`config.mk`:
```
export PLATFORM = ihp-sg13g2
export DESIGN_NAME = uart_rx_flat
export DESIGN_NICKNAME = d
export VERILOG_FILES = /design/src/rtl/uart_rx_if.sv /design/src/rtl/uart_rx.sv /design/src/flat_wrapper.sv
export SDC_FILE = /design/constraint.sdc
export NUM_CORES = 1
export LEC_CHECK = 0
export ABC_CLOCK_PERIOD_IN_PS = 1960
export BUFFER_PORTS_ARGS = -buffer_cell sg13g2_buf_2
export CAP_MARGIN = 20
export CELL_PAD_IN_SITES_DETAIL_PLACEMENT = 1
export CELL_PAD_IN_SITES_GLOBAL_PLACEMENT = 1
export CORE_UTILIZATION = 30
export DETAILED_ROUTE_END_ITERATION = 6
export HOLD_SLACK_MARGIN = 0.1
export PLACE_DENSITY_LB_ADDON = 0.1
export SYNTH_ARGS = -nofsm -noshare
export SYNTH_HDL_FRONTEND = slang
export SYNTH_SLANG_ARGS = --single-unit
```
`constraint.sdc`:
```
create_clock -name clk -period 1.96 [get_ports clk]
set_clock_uncertainty 0.05 [all_clocks]
set_input_delay 0 -clock clk [delete_from_list [all_inputs] [get_ports clk]]
set_output_delay 0 -clock clk [all_outputs]
set_load 0.03 [all_outputs]
```
`src/rtl/uart_rx_if.sv`:
```
// rtl/uart_rx_if.sv - serial-in / byte-out signal bundle for uart_rx
interface uart_rx_if;
  logic        clk_en;
  logic        ser_rx;
  logic [7:0]  rx_data;
  logic        rx_valid;
  logic        rx_error;
  logic [31:0] rx_sum;
  logic        busy;

  modport master (
    output clk_en, ser_rx,
    input  rx_data, rx_valid, rx_error, rx_sum, busy
  );

  modport slave (
    input  clk_en, ser_rx,
    output rx_data, rx_valid, rx_error, rx_sum, busy
  );
endinterface

```
`src/rtl/uart_rx.sv`:
```
// rtl/uart_rx.sv - 8N1 serial receiver with framing-error flag and running byte sum
module uart_rx #(
  parameter int unsigned clocks_per_bit = 4
) (
  input  logic      clk,
  input  logic      rst,
  uart_rx_if.slave  bus
);
  localparam logic [15:0] HALF_M1 = 16'(clocks_per_bit / 2 - 1);
  localparam logic [15:0] FULL_M1 = 16'(clocks_per_bit - 1);

  typedef enum logic [1:0] {IDLE, START, DATA, STOP} state_t;

  logic        sync_q, line_q;
  state_t      state_q, state_d;
  logic        armed_q, armed_d;
  logic [15:0] count_q, count_d;
  logic [2:0]  bit_idx_q, bit_idx_d;
  logic [7:0]  shift_q, shift_d;
  logic [7:0]  data_q, data_d;
  logic        valid_q, valid_d;
  logic        error_q, error_d;
  logic [31:0] sum_q, sum_d;
  logic        tick, count_zero;

  assign tick       = bus.clk_en;
  assign count_zero = (count_q == 16'd0);

  // Synchronizer runs every clk so line latency does not depend on tick spacing.
  always_ff @(posedge clk) begin
    if (rst) begin
      sync_q <= 1'b1;
      line_q <= 1'b1;
    end else begin
      sync_q <= bus.ser_rx;
      line_q <= sync_q;
    end
  end

  always_comb begin
    state_d   = state_q;
    armed_d   = armed_q;
    count_d   = count_q;
    bit_idx_d = bit_idx_q;
    shift_d   = shift_q;
    data_d    = data_q;
    sum_d     = sum_q;
    valid_d   = 1'b0;
    error_d   = 1'b0;
    if (tick) begin
      case (state_q)
        IDLE: begin
          if (armed_q && !line_q) begin
            state_d = START;
            count_d = HALF_M1;
          end else if (line_q) begin
            armed_d = 1'b1;
          end
        end
        START: begin
          if (!count_zero) begin
            count_d = count_q - 16'd1;
          end else if (!line_q) begin
            state_d   = DATA;
            count_d   = FULL_M1;
            bit_idx_d = 3'd0;
          end else begin
            state_d = IDLE;
            armed_d = 1'b1;
          end
        end
        DATA: begin
          if (count_zero) begin
            shift_d = {line_q, shift_q[7:1]};
            count_d = FULL_M1;
            if (bit_idx_q == 3'd7) state_d = STOP;
            else bit_idx_d = bit_idx_q + 3'd1;
          end else begin
            count_d = count_q - 16'd1;
          end
        end
        STOP: begin
          if (!count_zero) begin
            count_d = count_q - 16'd1;
          end else if (line_q) begin
            data_d  = shift_q;
            sum_d   = sum_q + {24'd0, shift_q};
            valid_d = 1'b1;
            state_d = IDLE;
            armed_d = 1'b1;
          end else begin
            // A held-low line after a bad stop must go high before re-arming.
            error_d = 1'b1;
            state_d = IDLE;
            armed_d = 1'b0;
          end
        end
        default: state_d = IDLE;
      endcase
    end
  end

  always_ff @(posedge clk) begin
    if (rst) begin
      state_q   <= IDLE;
      armed_q   <= 1'b0;
      count_q   <= 16'd0;
      bit_idx_q <= 3'd0;
      shift_q   <= 8'd0;
      data_q    <= 8'd0;
      valid_q   <= 1'b0;
      error_q   <= 1'b0;
      sum_q     <= 32'd0;
    end else begin
      state_q   <= state_d;
      armed_q   <= armed_d;
      count_q   <= count_d;
      bit_idx_q <= bit_idx_d;
      shift_q   <= shift_d;
      data_q    <= data_d;
      valid_q   <= valid_d;
      error_q   <= error_d;
      sum_q     <= sum_d;
    end
  end

  assign bus.rx_data  = data_q;
  assign bus.rx_valid = valid_q;
  assign bus.rx_error = error_q;
  assign bus.rx_sum   = sum_q;
  assign bus.busy     = (state_q != IDLE);
endmodule

```
`src/flat_wrapper.sv`:
```
// flat-port wrapper written by rule: the top's interface ports become plain ports
module uart_rx_flat 
#(
  parameter int unsigned clocks_per_bit = 4
)
  (clk, rst, bus_clk_en, bus_ser_rx, bus_rx_data, bus_rx_valid, bus_rx_error, bus_rx_sum, bus_busy);
  uart_rx_if bus_i ();
  input  logic clk;
  input  logic rst;
  input wire logic [$bits(bus_i.clk_en)-1:0] bus_clk_en;
  input wire logic [$bits(bus_i.ser_rx)-1:0] bus_ser_rx;
  output wire logic [$bits(bus_i.rx_data)-1:0] bus_rx_data;
  output wire logic [$bits(bus_i.rx_valid)-1:0] bus_rx_valid;
  output wire logic [$bits(bus_i.rx_error)-1:0] bus_rx_error;
  output wire logic [$bits(bus_i.rx_sum)-1:0] bus_rx_sum;
  output wire logic [$bits(bus_i.busy)-1:0] bus_busy;
  assign bus_i.clk_en = bus_clk_en;
  assign bus_i.ser_rx = bus_ser_rx;
  assign bus_rx_data = bus_i.rx_data;
  assign bus_rx_valid = bus_i.rx_valid;
  assign bus_rx_error = bus_i.rx_error;
  assign bus_rx_sum = bus_i.rx_sum;
  assign bus_busy = bus_i.busy;
  uart_rx #(.clocks_per_bit(clocks_per_bit)) u_core (.clk(clk), .rst(rst), .bus(bus_i));
endmodule
```
==> results of run 1 <==
==> synthesized netlist by cell type (2+ instances only) <==
master,count,area (sq um)
and4_1,6,87.1
dfrbpq_1,74,3630
nand4_1,13,142
nand2_1,49,356
nor2b_1,5,45.4
and2_1,14,127
nor3_1,4,36.3
nor2_1,59,428
or3_1,10,127
or2_1,7,63.5
nor4_1,5,54.4
buf_1,18,131
nand2b_1,6,54.4
a221oi_1,5,72.6
inv_1,18,98.0
a22oi_1,3,32.5
nand3_1,16,145
xor2_1,22,319
xnor2_1,11,160
or4_1,5,72.6
mux2_1,7,127
o21ai_1,22,200
nor3_2,2,32.7
nor4_2,2,43.5
a21oi_1,37,336
==> worst max-delay path, stage by stage, from the launching register on <==
cell	delay [ps]
dfrbpq_1	200
or4_1	270
nor4_2	200
nand3_1	190
nor3_2	170
buf_1	180
nand3_1	170
or3_1	170
a21oi_1	70
==> final cells by class <==
cell class | instances | area (sq um) | area share, %
clock buffers | 17 | 749 | 8.48
clock inverters | 6 | 32.7 | 0.370
tie cells | 74 | 537 | 6.08
flip-flops and latches | 74 | 3630 | 41.0
repair buffers | 79 | 693 | 7.85
multi-input cells | 313 | 3100 | 35.1
inverters | 18 | 98.0 | 1.11
==> layout by cell type (no fill, tap or decap), types with 7 or more instances in the layout <==
| master | instances |
|---|---|
| and2_1 | 14 |
| buf_2 | 47 |
| or3_1 | 10 |
| nand3_1 | 16 |
| nor2_1 | 59 |
| buf_1 | 28 |
| tiehi | 74 |
| mux2_1 | 7 |
| nand2_1 | 49 |
| a21oi_1 | 37 |
| or2_1 | 7 |
| dfrbpq_1 | 74 |
| buf_16 | 16 |
| inv_1 | 24 |
| nand4_1 | 13 |
| xor2_1 | 22 |
| xnor2_1 | 11 |
| o21ai_1 | 22 |
==> report_power, final <==
group,switching [uW],internal (uW),total (uW)
logic,62.3,29.7,92.1
registers,5.87,2050,2060
clock network,534,1230,1760
==> kinds of logic (layout without fill, tap and decap cells) <==
family	count (synthesis)	in the layout	share of synthesized area, %
buffers and inverters	36	120	3.29
and+or+nand+nor	205	205	26.4
DFF	74	74	52.1
muxes	7	7	1.83
AOI/OAI and AO/OA	68	68	9.39
other	1	74	0.104
xor gates and xnor gates	33	33	6.88
==> final timing paths <==
kind	startpoint	endpoint
max reg2reg	u_core.count_q[7]$_SDFFE_PP0P_	u_core.bus.rx_sum[19]$_SDFFE_PP0P_
min reg2reg	u_core.count_q[15]$_SDFFE_PP0P_	u_core.count_q[15]$_SDFFE_PP0P_
max	u_core.count_q[7]$_SDFFE_PP0P_	u_core.bus.rx_sum[19]$_SDFFE_PP0P_
min	rst	u_core.bus.rx_sum[30]$_SDFFE_PP0P_
==> registers in the layout, summed over array words and instances (netlist names) <==
signal,cells
u_core.bus.rx_sum,32
u_core.count_q,16
u_core.bus.rx_data,8
u_core.shift_q,8
u_core.bit_idx_q,3
u_core.state_q,2
u_core.armed_q,1
u_core.bus.rx_error,1
u_core.bus.rx_valid,1
u_core.line_q,1
u_core.sync_q,1
==> per-stage QoR <==
stage | cell area [sq um] | hold WS [ps] | utilization (%) | setup WS (ps) | cells
2_1_floorplan | 7490 | 55.2 | - | 291 | 497
3_3_place_gp | 7990 | 117 | 35.7 | 215 | 554
3_5_place_dp | 7990 | 124 | 35.7 | 109 | 554
4_1_cts | 8820 | 170 | 39.4 | 95.1 | 580
5_1_grt | 8830 | 189 | 39.5 | 25.5 | 581
6_report | 8830 | 184 | 39.5 | 172 | 581
==> metal layers <==
layer	GRT usage [%]	vias to the layer above	wire length [microns]	share of wire (%)
Metal2	13.7	1423	7510	55
Metal5	0	-	0	0
Metal1	-	1745	-	-
Metal4	0	0	144	1.1
Metal3	8.65	35	5900	44
==> repair_timing <==
action,CTS,global route
endpoints found under the hold margin,25,0
setup buffers,0,1
gates resized for setup,0,0
hold buffers,3,0
endpoints found under the setup margin,0,7
==> impl_metrics.yaml, run 1 <==
routing:
  routed_wl_microns: 13500
  routed_via_density: 5.51
  drc_errors: 0
  drt.antenna.violating_nets: 0
  drtIter0Drc: 154
  wl_per_cell_microns: 23.3
  first_pass_iters: 4
  vias: 3203
power:
  total_power_uw: 3920
  p_per_area_nw_per_um2: 443
  p_leak_uw: 0.836
  peakVddDrop_v: 0.00839
sta:
  hold_viol_final: 0
  finalCriticalPeriod_ps: 1790
  fin_crit_sh_pct: 91.2
  max_freq_mhz: 559
  rsz0062_at_grt: "false"
  setup_viol: 0
  worst_pin_slew_ps: 291
  drv_slew: 0
  fin_tns_setup_ps: 0
  drv_fanout: 1
  relSlewSlack_pct: 88.4
run_status:
  violations: "fanout limit"
  status: "finished with violations"
synth:
  yosys_warnings: 1
  ys_seq_elements: 74
  syn_area_per_cell_sq_um: 16.4
  ys_seq_area_share_pct: 52.1
  synthesis.instances: 424
  post_synth_num_cell_types: 29
  syn_area_sq_um: 6960
  synth_ff_type: "dfrbpq_1"
setup_path:
  startpoint_type: "register"
  worstPathMaxFanout: 6
  critPathKind: "register to register"
  worstPathRequired_ps: 2080
  endpoint_kind: "register"
  arrival_ps: 1910
  r2r_cells: 8
  r2r_slack_ps: 170
placement:
  gp_congestion: 0.469
  place_hpwl_microns: 10500
  io_buffers: 46
global_routing:
  grt-ovfl-total: 0
  antenna_found_initial: 0
  grt_pass1_wl_microns: 22200
  grt_use_total_pct: 5.45
  grt_max_degree: 17
  grt_pass1_vias: 3494
clock_network:
  clock_path_buffers: 2
  cts.clk_slew.worst_paths_ps: 30
  numClockSinks: 74
  clock_latency_ps: 300
  htree_levels: 4
  clock-root-buffer: "buf_8"
  numCtsBuffers: 17
  tritoncts: "done"
layout:
  fillerInstances: 1601
  nNetsFinal: 581
  layout-drive-gt1-share_pct: 12.2
  flow.area_growth_from_synthesis_pct: 26.9
  diodes: 0
job:
  maxCapViolations: 0
min_path:
  hp-class: "input port to register"
  hold_depth: 3
die:
  die_x_microns: 187
  io_pins: 47
  die_h_microns: 187
  tap_cells: 0
  coreArea_sq_um: 22400
  initial_core_util_pct: 31.1
  die-area_sq_um: 35100
  rows: 39
Power figures use the tool's default switching activity.
==> run 2: changes to the inputs <==
--- a/config.mk
+++ b/config.mk
@@ -9,7 +9,7 @@
 export BUFFER_PORTS_ARGS = -buffer_cell sg13g2_buf_2
 export CAP_MARGIN = 20
 export CELL_PAD_IN_SITES_DETAIL_PLACEMENT = 1
-export CELL_PAD_IN_SITES_GLOBAL_PLACEMENT = 1
+export CELL_PAD_IN_SITES_GLOBAL_PLACEMENT = 2
 export CORE_UTILIZATION = 30
 export DETAILED_ROUTE_END_ITERATION = 6
 export HOLD_SLACK_MARGIN = 0.1
==> impl_metrics.yaml, run 2 (same netlist as run 1, synthesis figures left out) <==
power:
  total_power_uw: 3890
  peakVddDrop_v: 0.00442
  p_leak_uw: 0.840
  p_per_area_nw_per_um2: 442
sta:
  drv_fanout: 1
  max_freq_mhz: 550
  setup_viol: 0
  fin_crit_sh_pct: 92.8
  finalCriticalPeriod_ps: 1820
  worst_pin_slew_ps: 297
  relSlewSlack_pct: 88.2
  fin_ws_ps: 141
  drv_slew: 0
  hold_viol_final: 0
clock_network:
  clock-root-buffer: "buf_8"
  numClockSinks: 74
  htree_levels: 4
  clock_path_buffers: 2
  numCtsBuffers: 17
  cts.clk_slew.worst_paths_ps: 30
  cts_resized: 0
  clock_latency_ps: 300
  tritoncts: "done"
placement:
  io_buffers: 46
  place_hpwl_microns: 10600
  place_ws_ps: 127
  gp_congestion: 0.474
routing:
  wl_per_cell_microns: 23.7
  drc_errors: 0
  first_pass_iters: 5
  drtIter0Drc: 130
  drt.antenna.violating_nets: 0
  routed_wl_microns: 13700
  routed_via_density: 5.39
  vias: 3123
layout:
  nNetsFinal: 579
  layout-drive-gt1-share_pct: 12.3
  layout_common_cells: "74 x dfrbpq_1, 74 x tiehi, 59 x nor2_1"
  diodes: 0
  flow.area_growth_from_synthesis_pct: 26.7
  largest_reg_flops: 32
run_status:
  violations: "fanout limit"
  status: "finished with violations"
die:
  io_pins: 47
  die-area_sq_um: 35100
  coreArea_sq_um: 22400
  tap_cells: 0
  die_h_microns: 187
  die_x_microns: 187
  initial_core_util_pct: 31.1
  rows: 39
setup_path:
  worstPathRequired_ps: 2080
  crit_family: "simple AND/OR/NAND/NOR gates"
  worstPathMaxFanout: 6
  critPathMaxStageDelay_ps: 270
  path_buf_inv: 2
  endpoint_kind: "register"
  startpoint_type: "register"
  cp_common_cell: "nand3_1"
  path_cells: "or4_1, nor4_2, nand3_1, buf_4, nor3_2, buf_1, nand3_1, or3_1, a21oi_1"
  worst_path_max_delay_cell: "or4_1"
  arrival_ps: 1940
  critPathKind: "register to register"
job:
  maxCapViolations: 0
global_routing:
  grt-ovfl-total: 0
  grt_use_total_pct: 5.58
  grt_max_degree: 17
  grt_pass1_wl_microns: 22700
  antenna_found_initial: 0
  grt_pass1_vias: 3563
min_path:
  hp-class: "input port to register"
==> run 2: cell count changes in the layout (fill, tap and decap cells not counted), sizes merged <==
cell / previous run / this run
buf: 93 / 91
==> run 2: final cells by class <==
type                            instances  area, sq um
Fill cell                            1577        13500
Sequential cell                        74         3630
Multi-Input combinational cell        313         3100
Clock buffer                           17          749
Timing Repair Buffer                   77          679
Tie cell                               74          537
Inverter                               18         98.0
Clock inverter                          6         32.7
==> run 2: routing by layer <==
metal / vias up / part of all wire, % / track usage (%) / wire length [microns]
Metal1: 1740 / - / - / -
Metal2: 1368 / 55 / 13.9 / 7600
Metal3: 15 / 44 / 8.98 / 6060
Metal4: 0 / 0.53 / 0 / 73
Metal5: - / 0 / 0 / 0
==> run 2: worst register-to-register path, stage by stage, from the launching register on <==
cell and delay, ps:
dfrbpq_1 200, or4_1 270, nor4_2 230, nand3_1 130, buf_4 100, nor3_2 120, buf_1 180, nand3_1 170
or3_1 160, a21oi_1 70
==> run 2: path summary, 6_finish.rpt <==
check        depth (start not counted)                                  to  slack, ps                             from
max                                  9  u_core.bus.rx_sum[19]$_SDFFE_PP0P_        140   u_core.count_q[7]$_SDFFE_PP0P_
min                                  3            u_core.sync_q$_SDFF_PP1_        180                       bus_ser_rx
max reg2reg                          9  u_core.bus.rx_sum[19]$_SDFFE_PP0P_        140   u_core.count_q[7]$_SDFFE_PP0P_
min reg2reg                          2     u_core.count_q[15]$_SDFFE_PP0P_        230  u_core.count_q[15]$_SDFFE_PP0P_
==> run 2: per-stage QoR <==
stage	instance area, sq um	hold slack (ps)	utilization, %	instances	TNS [ps]
2_1_floorplan	7490	55.2	-	497	0
3_3_place_gp	7970	114	35.7	552	0
3_5_place_dp	7970	118	35.7	552	0
4_1_cts	8800	172	39.4	578	0
5_1_grt	8820	170	39.4	579	-31.3
6_report	8820	180	39.4	579	0
==> run 2: what timing repair did <==
item,in CTS,in global routing
endpoints found under the hold margin,20,0
setup buffers,0,1
setup endpoints to repair,0,12
hold buffers,3,0
==> run 2: power breakdown <==
group | switching (uW) | internal (uW) | total [uW]
Clock | 513 | 1230 | 1740
Combinational | 62.3 | 29.5 | 91.8
Sequential | 5.92 | 2050 | 2060
